File: src/rtl/mux_scan_controller.sv
`default_nettype none
// ============================================================================
//  Module      : mux_scan_controller
//  Description : Walks the select lines of a 4:1 gate-level mux through
//                addresses 0..3. After each select change it waits
//                SETTLE_CYCLES clocks, then captures the mux output into a
//                4-bit sample word. The word is delivered over a valid/ready
//                handshake.
//  Options     : `define MUX_SCAN_PARITY_EN adds a registered parity output
//                (XOR of the sample word).
//  Revision    : 1.0 - initial release
// ============================================================================
module mux_scan_controller #(
    parameter int SETTLE_CYCLES = 4,    // legal range 1..7
    parameter int CNT_W         = 3     // 2**CNT_W must exceed SETTLE_CYCLES
) (
    input  logic       clk,
    input  logic       reset_n,
    input  logic       start,
    input  logic       mux_out,
    output logic       address0,
    output logic       address1,
    output logic       busy,
    output logic [3:0] sample,
    output logic       valid,
    input  logic       ready
`ifdef MUX_SCAN_PARITY_EN
    ,
    output logic       parity
`endif
);

    typedef enum logic [1:0] {
        ST_IDLE    = 2'd0,
        ST_SETTLE  = 2'd1,
        ST_CAPTURE = 2'd2,
        ST_HOLD    = 2'd3
    } state_t;

    localparam logic [CNT_W-1:0] c_settle_last = CNT_W'(SETTLE_CYCLES - 1);
    localparam logic [CNT_W-1:0] c_cnt_one     = CNT_W'(1);

    state_t           r_state;
    logic [1:0]       r_addr;
    logic [CNT_W-1:0] r_cnt;
    logic [3:0]       r_sample;
    logic             r_valid;
    logic             r_busy;
`ifdef MUX_SCAN_PARITY_EN
    logic             r_parity;
`endif

    // Scan sequencer: all outputs are registered so the select lines only
    // ever change on a clock edge and never glitch into the mux.
    always_ff @(posedge clk or negedge reset_n) begin
        if (!reset_n) begin
            r_state  <= ST_IDLE;
            r_addr   <= 2'd0;
            r_cnt    <= '0;
            r_sample <= 4'd0;
            r_valid  <= 1'b0;
            r_busy   <= 1'b0;
`ifdef MUX_SCAN_PARITY_EN
            r_parity <= 1'b0;
`endif
        end else begin
            case (r_state)
                ST_IDLE: begin
                    if (start) begin
                        r_state <= ST_SETTLE;
                        r_addr  <= 2'd0;
                        r_cnt   <= '0;
                        r_busy  <= 1'b1;
                    end
                end
                ST_SETTLE: begin
                    // Hold the address until the mux output has had time
                    // to propagate through its gate chain.
                    if (r_cnt == c_settle_last) begin
                        r_state <= ST_CAPTURE;
                    end else begin
                        r_cnt <= r_cnt + c_cnt_one;
                    end
                end
                ST_CAPTURE: begin
                    r_sample[r_addr] <= mux_out;
                    if (r_addr == 2'd3) begin
                        r_state <= ST_HOLD;
                        r_valid <= 1'b1;
                        r_busy  <= 1'b0;
`ifdef MUX_SCAN_PARITY_EN
                        // Last bit lands on this edge, so fold it in
                        // directly rather than reading the old sample.
                        r_parity <= ^{mux_out, r_sample[2:0]};
`endif
                    end else begin
                        r_state <= ST_SETTLE;
                        r_addr  <= r_addr + 2'd1;
                        r_cnt   <= '0;
                    end
                end
                ST_HOLD: begin
                    // Word stays put until the consumer takes it; a start
                    // seen together with ready chains straight into a scan.
                    if (ready) begin
                        r_valid <= 1'b0;
                        r_addr  <= 2'd0;
                        r_cnt   <= '0;
                        if (start) begin
                            r_state <= ST_SETTLE;
                            r_busy  <= 1'b1;
                        end else begin
                            r_state <= ST_IDLE;
                        end
                    end
                end
                default: begin
                    r_state <= ST_IDLE;
                end
            endcase
        end
    end

    assign address0 = r_addr[0];
    assign address1 = r_addr[1];
    assign busy     = r_busy;
    assign valid    = r_valid;
    assign sample   = r_sample;
`ifdef MUX_SCAN_PARITY_EN
    assign parity   = r_parity;
`endif

endmodule
`default_nettype wire
File: config.mk
export PLATFORM = ihp-sg13g2
export DESIGN_NAME = mux_scan_controller
export DESIGN_NICKNAME = d
export VERILOG_FILES = /design/src/rtl/mux_scan_controller.sv
export SDC_FILE = /design/constraint.sdc
export NUM_CORES = 1
export LEC_CHECK = 0
export BUFFER_PORTS_ARGS = -buffer_cell sg13g2_buf_2
export CORE_AREA = 20 20 83 86
export CTS_CLUSTER_DIAMETER = 50
export DETAILED_ROUTE_END_ITERATION = 7
export DIE_AREA = 0 0 103 106
export GPL_ROUTABILITY_DRIVEN = 0
export PLACE_DENSITY = 0.61
export SYNTH_ARGS = -nofsm -noshare
export SYNTH_HDL_FRONTEND = slang
export SYNTH_SLANG_ARGS = --single-unit
export TNS_END_PERCENT = 10
File: constraint.sdc
create_clock -name clk -period 1.5 [get_ports clk]
set_input_delay 0.075 -clock clk [delete_from_list [all_inputs] [get_ports clk]]
set_output_delay 0.075 -clock clk [all_outputs]
set_load 0.02 [all_outputs]
# Yosys cells after proc, flatten, opt, wreduce, memory -nomap -nowiden
# Cells that the tools add are included.
# totals
ff_bits	13
in_bits	5
out_inout_bits	8
elab_cells	55
# op_classes
magnitude_cmp	2
eq_ne	11
n_reduce_logical	9
muxes	25
n_addsub	2
# op_table
cell	count
2-bit two-way mux	7
3-bit two-way mux	4
2-bit inequality test (second input constant)	6
3-bit one-hot mux with 4 select lines	1
3-bit AND reduction	3
2-bit one-hot mux with 4 select lines	1
4-bit AND reduction	2
1-bit two-way mux	7
2-bit equality test (second input constant)	3
2-bit one-hot mux with 3 select lines	1
4-bit bitwise mux	1
3-bit by 1-bit adder with 3-bit output (second input constant)	1
3-bit by 2-bit equality test with 1-bit output (second input constant)	1
2-bit by 3-bit < comparator with 1-bit output (second input constant)	1
1-bit one-hot mux with 3 select lines	1
3-bit nonzero test	1
2-bit by 1-bit adder with 2-bit output (second input constant)	1
1-bit demux with 2-bit select	1
2-bit by 1-bit equality test with 1-bit output (second input constant)	1
2-bit by 1-bit greater-or-equal comparator with 1-bit output (second input constant)	1
2-bit zero test	1
1-bit one-hot mux with 2 select lines	1
2-bit nonzero test	1
1-bit logical AND	1

# Longest topological paths before layout
# depth
ltp_word	5
mapped_depth	4
ltp_nobuf	3

# Worst setup path before layout
# OpenSTA, ideal clock, no wires.
# synth_timing
path_kind	register to register
from	register r_addr[1]
to	register r_sample[3], in the netlist sample[3]
required_time_ps	1378
setup_ps	122
t_arrival_ps	693
stages_incl_launch_ff	4
slack_ps	685
n_path_buf	0
cell_sequence	dfrbpq_1 nand3_1 nor2_1 mux2_1
# synth_between
elab_chain_cells	5
# synth_lines
item	line_no	rtl
start, declared	44	logic [1:0] r_addr;
start signal, assigned	98	r_addr <= r_addr + 2'd1;
2-bit by 3-bit < comparator with 1-bit output (not written as such) / 2-bit by 1-bit greater-or-equal comparator with 1-bit output (equally long branches)	86	r_sample[r_addr] <= mux_out;
1-bit logical AND (not written as such)	86	
1-bit two-way mux (not written as such)	86	
1-bit demux with 2-bit select (*)	86	
4-bit bitwise mux (*)	86	
end signal, assigned by index	86	
end, declared	46	logic [3:0] r_sample;
# Mark *: on every way between the ends. The rest lies on a longest branch, timed or not.
# A chain may end at the register's enable or synchronous reset.

# Worst setup path after layout
# layout_timing
from	register r_state[1]
to	register r_cnt[0]
# layout_between
elab_chain_cells	3
# layout_lines
item	line_no	rtl
start, declared	43	state_t r_state;
start signal, assigned	57	r_state <= ST_IDLE;
start signal, assigned	70	r_state <= ST_SETTLE;
start signal, assigned	80	r_state <= ST_CAPTURE;
2-bit by 1-bit equality test with 1-bit output, or another cell as far along	67	case (r_state)
2-bit inequality test (no line)	-	
4-bit AND reduction (no line)	-	
end signal, assigned	82	r_cnt <= r_cnt + c_cnt_one;
end, declared	45	logic [CNT_W-1:0] r_cnt;
# Several ways; a longest one is shown, not always the timed one.

==> flow_summary.toml <==
[run_status]
outcome = "finished, final reports clean"

[sta]
fin_crit_ns = 1.05
hold_viol = 0
max_freq_ghz = 0.951
slew_headroom_pct = 90.6
tns_ns = 0
worst_slew_pin_slew_ns = 0.234
setup_viol = 0
period_share_pct = 70.1
worst_slack_ns = 0.448
drv_slew = 0
clock_skew_ns = 0.00733
rsz0062_at_grt = "no"
fanout_violations = 0

[cts]
insertion_delay_ns = 0.18
root_buffer = "buf_2"
ctsResizeCount = 0
postCtsSetupBuffers = 0
cts_tree = "done"
cts.path.max_buffers = 2
cts_made_buffers = 3
htree_levels = 1
clkSinkCount = 13
hold_buffers = 0
clk_pin_slew_ns = 0.08

[synthesis]
netlist_area_um2 = 1260
ys_warn_count = 1
yosysSeqAreaShare_pct = 50.7
synth.distinct_cells = 22
syn_inst = 73
syn_area_per_cell_um2 = 17.2
syn_nets = 78
synth_seq_cells = 13

[cells_and_area]
fillers = 241
syn2layout_area_growth_pct = 9.97
drive_above_1_share_pct = 20.9
nets = 97
antennaDiodeCount = 0
layout_common_cells = "buf_2 (16), dfrbpq_1 (13), inv_1 (8), a21oi_1 (8)"
layout_commonest_cell = "buf_2"

[floorplanning]
core-area_um2 = 3770
nWellTaps = 0
initial_core_util_pct = 33.3
die_w_um = 103
num_rows = 16
ioPinCount = 13
die_height_um = 106
fp.dieArea_um2 = 10900

[critical_path]
r2r_cells = 5
cp.required_ns = 1.55
crit_path_end_kind = "register"
worst-path-max-fanout = 8
critical_path_class = "reg -> reg"
cp-start-kind = "register"
cp.arrival_ns = 1.10

[power]
power.density_nw_per_um2 = 788
power_mw = 1.09
max-vdd-ir-drop_mv = 4.46
p_leak_nw = 155

[routing]
first_iter_violations = 64
via_per_inst = 5.99
vias = 545
postRouteAntennaNets = 0
drcViolationCount = 0
dr.pass1.iters = 4
drt-wirelength-per-cell_um = 24.5
wl_mm = 2.23

[grt]
grt.overflow.total = 0
grt_max_degree = 9
grt_util_metal3_pct = 4.77
metal2_usage_pct = 8.28
grt_pass1_vias = 548
grt-busiest-layer = "Metal2"
use_metal4_pct = 0
grt_pass1_wl_mm = 3.57
antenna_found_initial = 0
grt_util_all_layers_pct = 3.13

[min_path]
hold_class = "in -> reg"
min_path_cells = 2

[placement]
portBuffers = 12
place_hpwl_mm = 1.78
pre_cts_ws_ns = 0.475

[job]
maxCapViolCount = 0
-- registers in the layout, summed over array words and instances (netlist names) --
signal and flops:
r_state 2, r_addr 2, busy 1, valid 1, r_cnt 3, sample 4
-- final timing paths --
check | slack [ns] | to | start
max | 0.45 | r_cnt[0] | r_state[1]
min | 0.11 | sample[0] | mux_out
max reg2reg | 0.45 | r_cnt[0] | r_state[1]
min reg2reg | 0.31 | valid | valid
max in group asynchronous | 1.07 | sample[2] | reset_n
min in group asynchronous | 0.13 | r_cnt[2] | reset_n
-- cell usage after synthesis (all sizes together) --
master,instances,area (µm²)
a221oi,2,29.0
nor4,1,10.9
buf,2,47.2
and2,2,18.1
nor2b,6,58.1
nand4,1,10.9
nor3,3,34.5
mux2,5,90.7
nand2b,1,9.07
a22oi,2,21.7
o21ai,5,45.4
nor2,3,21.8
nand3b,2,25.4
or2,4,38.1
nand2,4,29.0
dfrbpq,13,637
nand3,2,18.1
a21oi,8,72.6
inv,7,38.1
-- kinds of logic (layout without fill, tap and decap cells) --
| logic type | after synthesis | in the layout | synth area share (%) |
|---|---|---|---|
| buffers and inverters | 9 | 27 | 6.79 |
| DFF | 13 | 13 | 50.7 |
| and+or+nand+nor | 29 | 29 | 21.8 |
| AOI/OAI and AO/OA | 17 | 17 | 13.4 |
| muxes | 5 | 5 | 7.23 |
-- worst max-delay path, stage by stage (launching register included) --
cell and delay (ns):
dfrbpq_1 0.24, buf_1 0.17, buf_1 0.14, nor2b_1 0.14
a221oi_1 0.13, o21ai_1 0.11
-- through the flow --
step | hold WS [ns] | cells | instance area, µm² | utilization (%)
finish | 0.108 | 91 | 1380 | 36.6
global route | 0.0967 | 91 | 1380 | 36.6
CTS | 0.105 | 91 | 1380 | 36.6
detailed placement | 0.291 | 87 | 1350 | 35.7
global placement | 0.286 | 87 | 1350 | 35.7
floorplan | 0.172 | 73 | 1260 | -
-- final cells by class --
| class | count | area, µm² | share of cell area [%] |
|---|---|---|---|
| sequential | 13 | 637 | 46.1 |
| multi-input combinational | 51 | 533 | 38.6 |
| timing repair buffer | 16 | 140 | 10.1 |
| inverter | 7 | 38.1 | 2.76 |
| clock buffer | 3 | 27.2 | 1.97 |
| clock inverter | 1 | 5.44 | 0.394 |
-- routing by layer --
layer / share of wire (%) / wire, µm / vias up
Metal5: 0 / 0 / -
Metal4: 1.3 / 28 / 0
Metal3: 46 / 1020 / 6
Metal2: 53 / 1170 / 240
Metal1: - / - / 299
-- where the power goes --
group / switching, mW / internal (mW)
logic: 0.173 / 0.156
registers: 0.0564 / 0.589
clock network: 0.0704 / 0.0423
total: 0.300 / 0.788
Note: power is estimated with default switching activity, not from simulation.
